==> src/rtl/imm_gen_pipe.sv <==
// Registered RISC-V immediate generator with valid/ready flow control.
// Decode happens before the output register; a one-entry skid register absorbs a single downstream stall.
module imm_gen_pipe #(
  parameter int XLEN  = 32,
  parameter int TAG_W = 5
) (
  input  logic             clk,
  input  logic             rst,
  input  logic             flush,
  input  logic             in_valid,
  output logic             in_ready,
  input  logic [31:0]      in_inst,
  input  logic [TAG_W-1:0] in_tag,
  output logic             out_valid,
  input  logic             out_ready,
  output logic [XLEN-1:0]  out_imm,
  output logic [2:0]       out_fmt,
  output logic             out_illegal,
  output logic [TAG_W-1:0] out_tag
);

  localparam logic [2:0] FMT_NONE  = 3'd0;
  localparam logic [2:0] FMT_I     = 3'd1;
  localparam logic [2:0] FMT_S     = 3'd2;
  localparam logic [2:0] FMT_B     = 3'd3;
  localparam logic [2:0] FMT_U     = 3'd4;
  localparam logic [2:0] FMT_J     = 3'd5;
  localparam logic [2:0] FMT_SHAMT = 3'd6;

  typedef struct packed {
    logic [XLEN-1:0]  imm;
    logic [2:0]       fmt;
    logic             ill;
    logic [TAG_W-1:0] tag;
  } entry_t;

  function automatic entry_t decode(input logic [31:0] inst, input logic [TAG_W-1:0] tag);
    entry_t             e;
    logic [6:0]         opc;
    logic [2:0]         f3;
    logic signed [11:0] imm_i;
    logic signed [11:0] imm_s;
    logic signed [12:0] imm_b;
    logic signed [31:0] imm_u;
    logic signed [20:0] imm_j;
    opc   = inst[6:0];
    f3    = inst[14:12];
    imm_i = inst[31:20];
    imm_s = {inst[31:25], inst[11:7]};
    imm_b = {inst[31], inst[7], inst[30:25], inst[11:8], 1'b0};
    imm_u = {inst[31:12], 12'b0};
    imm_j = {inst[31], inst[19:12], inst[20], inst[30:21], 1'b0};
    e.imm = '0;
    e.fmt = FMT_NONE;
    e.ill = 1'b0;
    e.tag = tag;
    case (opc)
      7'b0010011: begin
        // Shift-immediates carry funct7 in the upper bits; only the shamt field is the operand.
        if (f3 == 3'b001 || f3 == 3'b101) begin
          e.fmt = FMT_SHAMT;
          e.imm = (XLEN == 64) ? XLEN'(inst[25:20]) : XLEN'(inst[24:20]);
        end else begin
          e.fmt = FMT_I;
          e.imm = XLEN'(imm_i);
        end
      end
      7'b0000011, 7'b1100111: begin
        e.fmt = FMT_I;
        e.imm = XLEN'(imm_i);
      end
      7'b0100011: begin
        e.fmt = FMT_S;
        e.imm = XLEN'(imm_s);
      end
      7'b1100011: begin
        e.fmt = FMT_B;
        e.imm = XLEN'(imm_b);
      end
      7'b0110111, 7'b0010111: begin
        e.fmt = FMT_U;
        e.imm = XLEN'(imm_u);
      end
      7'b1101111: begin
        e.fmt = FMT_J;
        e.imm = XLEN'(imm_j);
      end
      7'b0110011, 7'b0001111, 7'b1110011: begin
        e.fmt = FMT_NONE;
      end
      default: begin
        e.ill = 1'b1;
      end
    endcase
    return e;
  endfunction

  entry_t main_q, main_d, skid_q, skid_d, in_ent;
  logic   main_vld_q, main_vld_d, skid_vld_q, skid_vld_d;
  logic   accept, pop;

  always_comb begin
    in_ent     = decode(in_inst, in_tag);
    accept     = in_valid && !skid_vld_q;
    pop        = main_vld_q && out_ready;
    main_d     = main_q;
    main_vld_d = main_vld_q;
    skid_d     = skid_q;
    skid_vld_d = skid_vld_q;
    if (flush) begin
      main_vld_d = 1'b0;
      skid_vld_d = 1'b0;
    end else if (pop || !main_vld_q) begin
      // Main slot frees up: the older skid entry has precedence over new input.
      if (skid_vld_q) begin
        main_d     = skid_q;
        main_vld_d = 1'b1;
        skid_vld_d = 1'b0;
      end else begin
        main_vld_d = accept;
        if (accept) main_d = in_ent;
      end
    end else if (accept) begin
      skid_d     = in_ent;
      skid_vld_d = 1'b1;
    end
  end

  // Stage boundary: output and skid registers
  always_ff @(posedge clk) begin
    if (rst) begin
      main_q     <= '0;
      main_vld_q <= 1'b0;
      skid_vld_q <= 1'b0;
    end else begin
      main_q     <= main_d;
      main_vld_q <= main_vld_d;
      skid_vld_q <= skid_vld_d;
    end
  end

  always_ff @(posedge clk) begin
    skid_q <= skid_d;
  end

  assign in_ready    = !skid_vld_q;
  assign out_valid   = main_vld_q;
  assign out_imm     = main_q.imm;
  assign out_fmt     = main_q.fmt;
  assign out_illegal = main_q.ill;
  assign out_tag     = main_q.tag;

endmodule

==> config.mk <==
export PLATFORM = asap7
export DESIGN_NAME = imm_gen_pipe
export DESIGN_NICKNAME = d
export VERILOG_FILES = /design/src/rtl/imm_gen_pipe.sv
export SDC_FILE = /design/constraint.sdc
export NUM_CORES = 1
export LEC_CHECK = 0
export BUFFER_PORTS_ARGS = -buffer_cell BUFx2_ASAP7_75t_R
export CORE_ASPECT_RATIO = 0.5
export CORE_MARGIN = 1.2
export CORE_UTILIZATION = 57
export CORNER = TC
export DETAILED_ROUTE_END_ITERATION = 7
export GPL_TIMING_DRIVEN = 0
export HOLD_SLACK_MARGIN = 3.0
export PLACE_DENSITY = 0.83
export SLEW_MARGIN = 20
export SYNTH_ARGS = -nofsm -noshare
export SYNTH_HDL_FRONTEND = slang
export SYNTH_SLANG_ARGS = --single-unit
==> constraint.sdc <==
# times in ps, capacitances in fF
create_clock -name clk -period 290 [get_ports clk]
set_clock_uncertainty 20 [all_clocks]
set_input_delay 29 -clock clk [delete_from_list [all_inputs] [get_ports clk]]
set_output_delay 29 -clock clk [all_outputs]
set_load 1 [all_outputs]
Word level (Yosys, flattened, before mapping)
Index checks and enable logic that the tools add are counted.
W data, S select, Z words.
Operators by class
  equal/unequal tests: 13
  muxes and demuxes: 7
  bitwise operators: 2
  reduce and logical (&&, ||, !) cells: 14
Operators with widths (count)
  $pmux W32 S6: 1
  $mux W41: 2
  $mux W35: 1
  $eq A7 B7 Y1 const B: 4
  $eq A7 B6 Y1 const B: 3
  $pmux W3 S6: 1
  $eq A7 B5 Y1 const B: 2
  $reduce_or A11 Y1: 1
  $eq A7 B2 Y1 const B: 1
  $eq A7 B4 Y1 const B: 1
  $reduce_and A3 Y1: 2
  $reduce_or A2 Y1: 3
  $eq A3 B1 Y1 const B: 1
  $eq A3 B3 Y1 const B: 1
  $reduce_or A3 Y1: 1
  $logic_and A1 B1 Y1: 2
  $logic_not A1 Y1: 2
  $logic_or A1 B1 Y1: 2
  $mux W1: 2
  $not A1 Y1: 2
  $reduce_bool A2 Y1: 1
Storage, ports and cells
  flip-flop bits (word level): 84
  input bits: 42
  logic and storage cells: 46

Depth between registers and ports, before layout
Gate-level depths: netlist of the first run.
  depth in word-level cells: 6
  depth in mapped cells: 9

Worst setup path after synthesis of the first run
Ideal clock, no wire load.
  path kind: register -> register
  from: register skid_vld_q
  to: register skid_q[26] (netlist bit)
  setup time: 20.0 ps
  arrival time: 238.9 ps
  data required time: 250.0 ps
  setup slack: 11.1 ps
  stages on the path, launching flop included: 7
  buffers on the path: 2
  path through: DFFHQNx1 > INVx1 > OR5x1 > BUFx2 > BUFx2 > NAND2x1 > OA31x2
Between the ends
  longest elaborated chain between the ends: 3
RTL lines
  start, declared: line 99  | logic main_vld_q, main_vld_d, skid_vld_q, skid_vld_d;
  start signal, assigned: line 138  | skid_vld_q <= skid_vld_d;
  $logic_not A1 Y1: line 104  | accept = in_valid && !skid_vld_q;
  $logic_and A1 B1 Y1: line 104
  $reduce_and A3 Y1 (no source line)
  end signal, assigned: line 143  | skid_q <= skid_d;
  end, declared: line 98  | entry_t main_q, main_d, skid_q, skid_d, in_ent;
No other way between the ends.
A chain may end at the register's enable or synchronous reset.

Worst setup path after layout of the first run
  from: register skid_vld_q
  to: register main_q, in the netlist out_imm[28]
Between the ends
  longest elaborated chain between the ends: 4
  elaborated cells between the ends (all ways): 5
  those cells by class: mux: 1; reduce/logical: 4
RTL lines
  $logic_not A1 Y1: line 104
  $logic_and A1 B1 Y1: line 104
  $reduce_bool A2 Y1 (no source line)
  $reduce_and A3 Y1 (no source line)
  end signal, assigned: line 136  | main_q <= main_d;
  end, declared: line 98
Parallel ways exist; a longest one is shown, timed or not.

==> results by group, run 1 <==
Global route
  • GRT Total Usage: between 10% and 20%
  • Gr ovfl total: 0
  • Pin count of the biggest net entering global routing: 14
  • Vias in the first global route: 4810
  • First-pass GRT wire length: 2.30 mm

Critical path
  • Worst r2r path cells: 5
  • Critical R2R Launch: skid_vld_q
  • Startpoint Class: register
  • R2R Setup Slk: 5 ps
  • Data arrival, critical path: about 330 ps
  • CP Class: reg2reg
  • Crit path max fanout: 10
  • Critical path endpoint category: register
  • WP data required: 332 ps
  • R2R Path End: out_imm[28]

Route
  • Routed Antenna Nets: 0
  • M3 wire length: 678 µm
  • M2 Wirelength: 553 µm
  • Residual DRC: 0
  • Routed wire length: 1.49 mm
  • DR WL/cell: slightly above 2 µm
  • DRT Pass-1 Iters: 4
  • WL M4: 191 µm
  • Routed via count: 5299
  • Initial DRC count: 121
  • Vias per inst: 7.33

Layout
  • Share of cells above drive strength 1: a little over half
  • Post-Layout Cell Count: ~720
  • Nets: 706
  • Design area: 78.8 µm²
  • Filler cells: around 540
  • Diodes inserted: 0
  • Layout area overhead: 24.2%

STA
  • Endpoints failing hold: 0
  • Final-report max-slew violation count: 0
  • Setup_tns: 0 ps
  • Min Clock Period, post-route: 285 ps
  • Final Cycle Share: 98.2%
  • Max Freq: 3.51 GHz
  • Final setup fails: 0
  • Hold WS: 3.56 ps
  • Worst-Margin Slew: 72.9 ps
  • Setup repair after global routing missed its margin: false
  • Relative slew slack: 77.2%

Yosys
  • Register bit total from synthesis: 84
  • Synth area leaders: DFFHQNx1, OA211x2, OA21x2
  • Top cell type's share of synthesized area: around two fifths
  • Post-synthesis average cell area: 0.127 µm²
  • Yosys warns: 1
  • Syn Std Cell Area: 63.4 µm²
  • Post-synth top area cell: DFFHQNx1
  • Synthesized Nets: 540
  • Netlist cell types: 32
  • Sequential cell area fraction in the yosys report: approximately 39%
  • Syn Inst Count: around 500

Clock network
  • TritonCTS Sinks: 84
  • Longest Clk Path Bufs: 2
  • Clk Latency, worst-skew pair: 65 ps
  • CTS tree: built
  • Num CTS Buffers: 9
  • Clock slew at reported path FFs: ~26 ps
  • CTS root buf: BUFx4
  • H-tree Lvls: 3

Floorplan
  • I/O pins: between 80 and 90
  • Rows: 27
  • Core area: around 110 µm²
  • Die Wd: around 17 µm
  • Die Span Y: 9.86 µm
  • Die ar.: 171 µm²
  • Initial Util: 58.6%

Min path
  • Worst min-delay path class: in2reg
  • Min-delay src: in_valid
  • Hold endpoint: skid_vld_q
  • Hold path depth: 5

Power
  • Leak: 74.4 nW
  • Pwr Density: 11100 nW/µm²
  • Pwr Total: between 0.8 and 0.9 mW
  • Peak VDD IR: about 0.0035 V

Place
  • Placed Instances: around 630
  • # port buffers: 82
  • Dpl cell area: 71.0 µm²
  • RePlAce Congestion: 0.562
  • Post-DP HPWL: a little over 1 mm

Flow run
  • MaxCap Viol Count: 0

Status
  • Status: completed
metal layers:
metal,up-vias,global-route usage [%],share of wire (%)
M1,2058,-,-
M5,0,3.46,4.6
M3,423,20.0,45
M2,2745,24.6,37
M4,73,2.89,13
M7,-,0,0
M6,0,0,0
state kept, by name, indices dropped and copies added (netlist names):
signal and cells:
out_illegal 1, out_tag 5, skid_q 41, skid_vld_q 1, out_valid 1, out_fmt 3
out_imm 32
worst max path at each step:
stage          startpoint     endpoint  depth (start not counted)  slack [ps]
6_report       skid_vld_q  out_imm[28]                          5           5
5_1_grt        skid_vld_q  out_imm[24]                          6           1
4_1_cts        skid_vld_q  out_imm[28]                          5           2
3_5_place_dp    out_valid  out_imm[13]                          5         -26
3_3_place_gp    out_valid  out_imm[13]                          5         -26
2_1_floorplan  skid_vld_q   skid_q[26]                          6          11
power by group:
part / internal (mW) / switching [mW]
registers: 0.414 / 0.0225
logic: 0.107 / 0.0782
clock network: 0.136 / 0.118
total: 0.657 / 0.218
area by class of cell:
class                           instances  area (µm²)  area share, %
Clock buffer                           15        2.07           2.63
Tap cell                               54        1.57           2.00
Buffer                                 40        3.48           4.42
Multi-Input combinational cell        288        31.9           40.5
Inverter                               85        3.73           4.74
Timing Repair Buffer                  156        11.4           14.5
Sequential cell                        84        24.5           31.1
Clock inverter                          1      0.0729         0.0925
through the flow:
stage	utilization (%)	setup WS (ps)
3_3_place_gp	65.6	-25.8
2_1_floorplan	-	11.1
3_5_place_dp	65.6	-26.4
6_report	72.8	5.12
4_1_cts	72.3	1.57
5_1_grt	72.8	1.13
cell usage after synthesis:
cell type,number
DFFHQNx1,84
INVx1,84
OA21x2,43
AO21x1,42
OA211x2,38
BUFx2,37
AND2x2,23
NAND2x1,22
OR3x1,22
OA31x2,17
OA22x2,11
NOR2x1,10
AO221x1,9
AO32x1,9
OR4x1,9
AND3x1,8
AOI211x1,6
AND4x1,4
BUFx6f,3
OAI21x1,3
AOI21x1,2
NOR2x2,2
AND2x4,1
AND3x2,1
AND4x2,1
AND5x1,1
AO22x1,1
BUFx12f,1
INVx2,1
OR2x2,1
OR2x4,1
OR5x1,1
critical path, cell delays in order, from the launching register on:
cell and delay, ps:
DFFHQNx1 70, BUFx3 39, BUFx3 36, BUFx2 41
OR3x1 34, OA211x2 37
kinds of logic after synthesis:
group | Yosys count | synth area share [%]
compound gates | 181 | 34.6
buf+inv | 126 | 11.2
simple gates | 107 | 15.5
flops | 84 | 38.6
cell usage in the layout (no fill, tap or decap), drive strengths merged:
master | netlist | routed
NOR2 | 12 | 12
AO22 | 1 | 1
OA31 | 17 | 17
AND5 | 1 | 1
INV | 85 | 86
OA21 | 43 | 43
AO221 | 9 | 9
DFFHQN | 84 | 84
OR4 | 9 | 9
AND4 | 5 | 5
OA22 | 11 | 11
NAND2 | 22 | 22
OAI21 | 3 | 3
AO21 | 42 | 42
AND3 | 9 | 9
AO32 | 9 | 9
OR5 | 1 | 1
BUF | 41 | 211
AOI21 | 2 | 2
OR2 | 2 | 2
AND2 | 24 | 24
OR3 | 22 | 22
AOI211 | 6 | 6
OA211 | 38 | 38
repair_timing:
| item | 4_1_cts | 5_1_grt |
|---|---|---|
| hold endpoints to repair | 77 | 6 |
| hold buffers | 65 | 4 |
| pin swaps | 2 | 1 |
| resized for setup | 4 | 7 |
| gates cloned | 0 | 0 |
| setup buffers | 4 | 1 |
| setup endpoints to repair | 46 | 49 |
No activity file was read; power rests on OpenSTA's default activity.
==> run 2: changes to the inputs <==
PLACE_DENSITY = default   (was 0.83)
PLACE_DENSITY_LB_ADDON = 0.08   (was default)
==> results by group, run 2 (same netlist as run 1, synthesis figures left out) <==
Clock network
  • CTS root buf: BUFx4 (unchanged)
  • Clk Latency, worst-skew pair: 65 ps (about the same)
  • Clock slew at reported path FFs: 27 ps (was 26 ps)
  • H-tree Lvls: 3 (unchanged)
  • CTS tree: built (unchanged)
  • Num CTS Buffers: 9 (unchanged)
  • Longest Clk Path Bufs: 2 (unchanged)
  • TritonCTS Sinks: 84 (unchanged)

Critical path
  • Max stage delay on crit path: 68 ps (was 70 ps)
  • Instance count on the critical path: 5 (unchanged)
  • Startpoint Class: register (unchanged)
  • Critical path endpoint category: register (unchanged)
  • Cell family with most CP delay: buffers and inverters (unchanged)
  • CP dominant cell by count: BUFx3 (unchanged)
  • Data arrival, critical path: 324 ps (was 327 ps)
  • WP data required: 331 ps (was 332 ps)
  • Crit-path cells: BUFx3, BUFx3, BUFx2, OR3x1, OA211x2 (unchanged)
  • WP buf/inv: 3 (unchanged)
  • CP max-delay cell: DFFHQNx1 (unchanged)
  • Worst r2r path cells: 5 (unchanged)
  • CP Class: reg2reg (unchanged)
  • Crit path max fanout: 10 (unchanged)

Route
  • DRT Pass-1 Iters: 4 (unchanged)
  • M2 Wirelength: 591 µm (was 553 µm)
  • Routed Antenna Nets: 0 (unchanged)
  • DR WL/cell: 2.12 µm (was 2.07 µm)
  • Vias per inst: 7.24 (was 7.33)
  • M3 wire length: 675 µm (was 678 µm)
  • WL M4: 193 µm (was 191 µm)
  • Routed wire length: 1.53 mm (was 1.49 mm)
  • Residual DRC: 0 (unchanged)
  • Initial DRC count: 154 (was 121)
  • Routed via count: 5218 (was 5299)

Flow run
  • MaxCap Viol Count: 0 (unchanged)

Global route
  • First-pass GRT wire length: 2.37 mm (was 2.30 mm)
  • Vias in the first global route: 4815 (was 4810)
  • Gr ovfl total: 0 (unchanged)
  • Pin count of the biggest net entering global routing: 15 (was 14)
  • GRT Total Usage: 10.9% (was 10.5%)

Layout
  • Final core occ: 72.5% (was 72.8%)
  • Most frequent cells in the layout: BUFx2, INVx1, DFFHQNx1, OA21x2, AO21x1 (unchanged)
  • Commonest non-fill, non-tap cell in the layout: BUFx2 (unchanged)
  • Layout area overhead: 23.8% (was 24.2%)
  • Largest register FFs: 41 (unchanged)
  • Share of cells above drive strength 1: 52.6% (was 52.9%)
  • Nets: 704 (was 706)
  • Diodes inserted: 0 (unchanged)
  • Biggest register: skid_q (unchanged)

Floorplan
  • Initial Util: 58.6% (unchanged)
  • Core area: 108 µm² (unchanged)
  • Die Span Y: 9.86 µm (unchanged)
  • Die ar.: 171 µm² (unchanged)
  • Rows: 27 (unchanged)
  • I/O pins: 85 (unchanged)
  • Die Wd: 17.3 µm (unchanged)

Min path
  • Hold path depth: 4 (was 5)
  • Worst min-delay path class: in2reg (unchanged)

Power
  • Combinational share of power: 21.2% (was 21.1%)
  • Peak VDD IR: 0.00363 V (was 0.00349 V)
  • Flop pwr share: 50.4% (was 49.9%)
  • Leak: 74.0 nW (was 74.4 nW)
  • Internal power: 0.640 mW (was 0.657 mW)
  • Sw Share: 26.1% (was 24.9%)
  • Clock Power Share: 28.4% (was 29.0%)
  • Pwr Density: 11000 nW/µm² (was 11100 nW/µm²)
  • Net Sw Power: 0.226 mW (was 0.218 mW)

STA
  • Endpoints failing hold: 0 (unchanged)
  • Final setup fails: 0 (unchanged)
  • Setup repair after global routing missed its margin: false (unchanged)
  • Max Freq: 3.54 GHz (was 3.51 GHz)
  • Relative slew slack: 77.9% (was 77.2%)
  • Final-report max-slew violation count: 0 (unchanged)
  • Min Clock Period, post-route: 282 ps (was 285 ps)
  • Setup_tns: 0 ps (unchanged)
  • Final Cycle Share: 97.4% (was 98.2%)
  • Worst-Margin Slew: 70.6 ps (was 72.9 ps)

Status
  • Status: completed (unchanged)

Place
  • RePlAce Congestion: 0.558 (was 0.562)
  • Post-DP HPWL: 1.07 mm (was 1.04 mm)
  • # port buffers: 82 (unchanged)
-- run 2: area by class of cell --
type                    count  area (µm²)
clock buffers              13        1.75
fillers                   556        29.8
repair buffers            153        11.3
well taps                  54        1.57
clock inverters             3       0.292
flip-flops and latches     84        24.5
plain buffers              41        3.54
inverters                  85        3.73
multi-input cells         288        31.9
-- run 2: repair_timing --
item | CTS | global route
gates resized for setup | 4 | 5
endpoints found under the hold margin | 78 | 1
setup buffers | 2 | 1
hold buffers | 67 | 1
setup endpoints to repair | 46 | 46
pin swaps | 1 | 0
-- run 2: metrics by stage --
stage	worst slack (ps)	std cells	hold WS [ps]	area (µm²)	power, mW
6_report	7.65	721	3.85	78.5	0.866
5_1_grt	3.64	721	3.05	78.5	0.887
4_1_cts	0.0162	719	3.18	78.2	0.863
3_5_place_dp	-25.0	634	36.0	71.0	0.615
3_3_place_gp	-23.5	634	35.5	71.0	0.612
2_1_floorplan	11.1	498	17.2	63.4	0.576
-- run 2: tightest hold or removal path: stages --
cell	delay (ps)
BUFx2	15
BUFx2	18
AO221x1	25
AO32x1	19
-- run 2: per-layer routing --
layer	GRT usage [%]	up-vias	part of all wire, %
M1	-	2054	-
M2	26.4	2716	39
M3	20.2	384	44
M4	3.33	64	13
M5	3.17	0	4.3
M6	0	0	0
M7	0	-	0
-- run 2: path summary, 6_finish.rpt --
path / endpoint / slack, ps / startpoint
setup reg to reg: out_imm[28] / 8 / skid_vld_q
setup / recovery: out_imm[28] / 8 / skid_vld_q
hold / removal: out_imm[4] / 4 / in_inst[11]
hold reg to reg: out_tag[0] / 38 / out_tag[0]
-- run 2: power groups by stage --
stage	sequential [mW]	clock (mW)	combinational [mW]
3_5_place_dp	0.451	0	0.164
6_report	0.436	0.246	0.184
4_1_cts	0.436	0.245	0.182
3_3_place_gp	0.450	0	0.162
2_1_floorplan	0.449	0	0.127
5_1_grt	0.439	0.254	0.194
==> run 3: changes to the inputs <==
CORE_UTILIZATION = 29   (was 57)
==> results by group, run 3 (same netlist as run 1, synthesis figures left out) <==
Clock network
  • H-tree Lvls: 3 (unchanged)
  • Num CTS Buffers: 9 (unchanged)
  • Longest Clk Path Bufs: 2 (unchanged)
  • Clk Latency, worst-skew pair: 67 ps (was 65 ps)
  • CTS root buf: BUFx4 (unchanged)
  • Clock slew at reported path FFs: 25 ps (was 27 ps)
  • TritonCTS Sinks: 84 (unchanged)
  • CTS tree: built (unchanged)

Status
  • Status: completed (unchanged)

STA
  • Worst-Margin Slew: 78.4 ps (was 70.6 ps)
  • Relative slew slack: 75.5% (was 77.9%)
  • Hold WS: 6.50 ps (was 3.85 ps)
  • Final setup fails: 0 (unchanged)
  • Setup_tns: 0 ps (unchanged)
  • Setup repair after global routing missed its margin: false (unchanged)
  • Final WS setup: 11.8 ps (was 7.65 ps)
  • Max Freq: 3.59 GHz (was 3.54 GHz)
  • Min Clock Period, post-route: 278 ps (was 282 ps)
  • Final-report max-slew violation count: 0 (unchanged)
  • Final Cycle Share: 95.9% (was 97.4%)
  • Endpoints failing hold: 0 (unchanged)

Critical path
  • Startpoint Class: register (unchanged)
  • WP data required: 324 ps (was 331 ps)
  • Critical path endpoint category: register (unchanged)
  • R2R Setup Slk: 12 ps (was 8 ps)
  • CP Class: reg2reg (unchanged)
  • Crit path max fanout: 10 (unchanged)
  • Data arrival, critical path: 313 ps (was 324 ps)

Floorplan
  • Die ar.: 300 µm² (was 171 µm²)
  • Die Span Y: 12.9 µm (was 9.86 µm)
  • Die Wd: 23.3 µm (was 17.3 µm)
  • Initial Util: 29.7% (was 58.6%)
  • Core area: 214 µm² (was 108 µm²)
  • Rows: 38 (was 27)
  • I/O pins: 85 (unchanged)

Route
  • Routed wire length: 1.83 mm (was 1.53 mm)
  • Routed via count: 5359 (was 5218)
  • M3 wire length: 804 µm (was 675 µm)
  • Initial DRC count: 113 (was 154)
  • DRT Pass-1 Iters: 4 (unchanged)
  • DR WL/cell: 2.44 µm (was 2.12 µm)
  • M2 Wirelength: 840 µm (was 591 µm)
  • Routed Antenna Nets: 0 (unchanged)
  • Residual DRC: 0 (unchanged)
  • WL M4: 122 µm (was 193 µm)
  • Vias per inst: 7.16 (was 7.24)

Layout
  • Most frequent cells in the layout: BUFx2, INVx1, DFFHQNx1, OA21x2, AO21x1 (unchanged)
  • Post-Layout Cell Count: 748 (was 721)
  • Diodes inserted: 0 (unchanged)
  • Share of cells above drive strength 1: 53.0% (was 52.6%)
  • Nets: 710 (was 704)
  • Design area: 79.5 µm² (was 78.5 µm²)
  • Filler cells: 1189 (was 556)
  • Commonest non-fill, non-tap cell in the layout: BUFx2 (unchanged)
  • Layout area overhead: 25.3% (was 23.8%)
  • Largest register FFs: 41 (unchanged)
  • Biggest register: skid_q (unchanged)
  • Final core occ: 37.2% (was 72.5%)

Power
  • Leak: 74.7 nW (was 74.0 nW)
  • Internal power: 0.626 mW (was 0.640 mW)
  • Sw Share: 26.3% (was 26.1%)
  • Combinational share of power: 21.7% (was 21.2%)
  • Pwr Density: 10700 nW/µm² (was 11000 nW/µm²)
  • Flop pwr share: 51.3% (was 50.4%)
  • Pwr Total: 0.849 mW (was 0.866 mW)
  • Net Sw Power: 0.224 mW (was 0.226 mW)
  • Clock Power Share: 27.0% (was 28.4%)
  • Peak VDD IR: 0.00283 V (was 0.00363 V)

Place
  • Placed Instances: 656 (was 634)
  • # port buffers: 82 (unchanged)
  • RePlAce Congestion: 0.541 (was 0.558)
  • Dpl cell area: 71.6 µm² (was 71.0 µm²)
  • Post-DP HPWL: 1.30 mm (was 1.07 mm)
  • Dpl ws: -36.8 ps (was -25.0 ps)

Min path
  • Worst min-delay path class: in2reg (unchanged)

Global route
  • Pin count of the biggest net entering global routing: 14 (was 15)
  • First-pass GRT wire length: 2.71 mm (was 2.37 mm)
  • Vias in the first global route: 4961 (was 4815)
  • Gr ovfl total: 0 (unchanged)
  • GRT Total Usage: 7.45% (was 10.9%)

Flow run
  • MaxCap Viol Count: 0 (unchanged)
==> run 3: changes by cell type in the layout (fill, tap and decap cells not counted) <==
cell	delta
BUFx10	+2
BUFx24	-1
BUFx3	+5
BUFx4f	-2
BUFx6f	+2
INVx6	-1
==> run 3: layout make-up <==
cell class                      instances  area [µm²]  area share, %
Timing Repair Buffer                  159        11.7           14.7
Tap cell                               76        2.22           2.79
Inverter                               85        3.73           4.70
Multi-Input combinational cell        288        31.9           40.1
Sequential cell                        84        24.5           30.8
Clock inverter                          2       0.175          0.220
Clock buffer                           13        1.60           2.02
Buffer                                 41        3.72           4.68
==> run 3: routing by layer <==
| metal | part of all wire [%] | vias to the layer above | GRT usage (%) |
|---|---|---|---|
| M3 | 44 | 260 | 13.5 |
| M5 | 3.3 | 0 | 1.96 |
| M4 | 6.7 | 74 | 2.45 |
| M1 | - | 2065 | - |
| M2 | 46 | 2960 | 18.5 |
| M7 | 0 | - | 0 |
| M6 | 0 | 0 | 0 |
==> run 3: path summary, 6_finish.rpt <==
path,startpoint,to,cells past startpoint
min reg2reg,out_tag[3],out_tag[3],1
max,skid_vld_q,skid_q[24],6
min,in_inst[5],skid_q[5],5
max reg2reg,skid_vld_q,skid_q[24],6
==> run 3: what timing repair did <==
action / CTS / global route
setup buffers: 2 / 1
pin swaps: 2 / 2
hold buffers: 69 / 4
resized for setup: 11 / 6
hold endpoints to repair: 78 / 4
gates cloned: 0 / 1
setup endpoints to repair: 49 / 39
==> run 3: power groups by stage <==
stage | clock network [mW] | logic (mW) | registers [mW]
floorplan | 0 | 0.127 | 0.449
global placement | 0 | 0.166 | 0.450
detailed placement | 0 | 0.167 | 0.451
CTS | 0.233 | 0.183 | 0.436
global route | 0.245 | 0.195 | 0.438
finish | 0.229 | 0.184 | 0.436
==> run 3: worst max-delay path, cell delays in order (launching register included) <==
cell	delay [ps]
DFFHQNx1	70
INVx1	22
OR5x1	51
BUFx6f	28
BUFx4f	27
NAND2x1	15
OA31x2	29
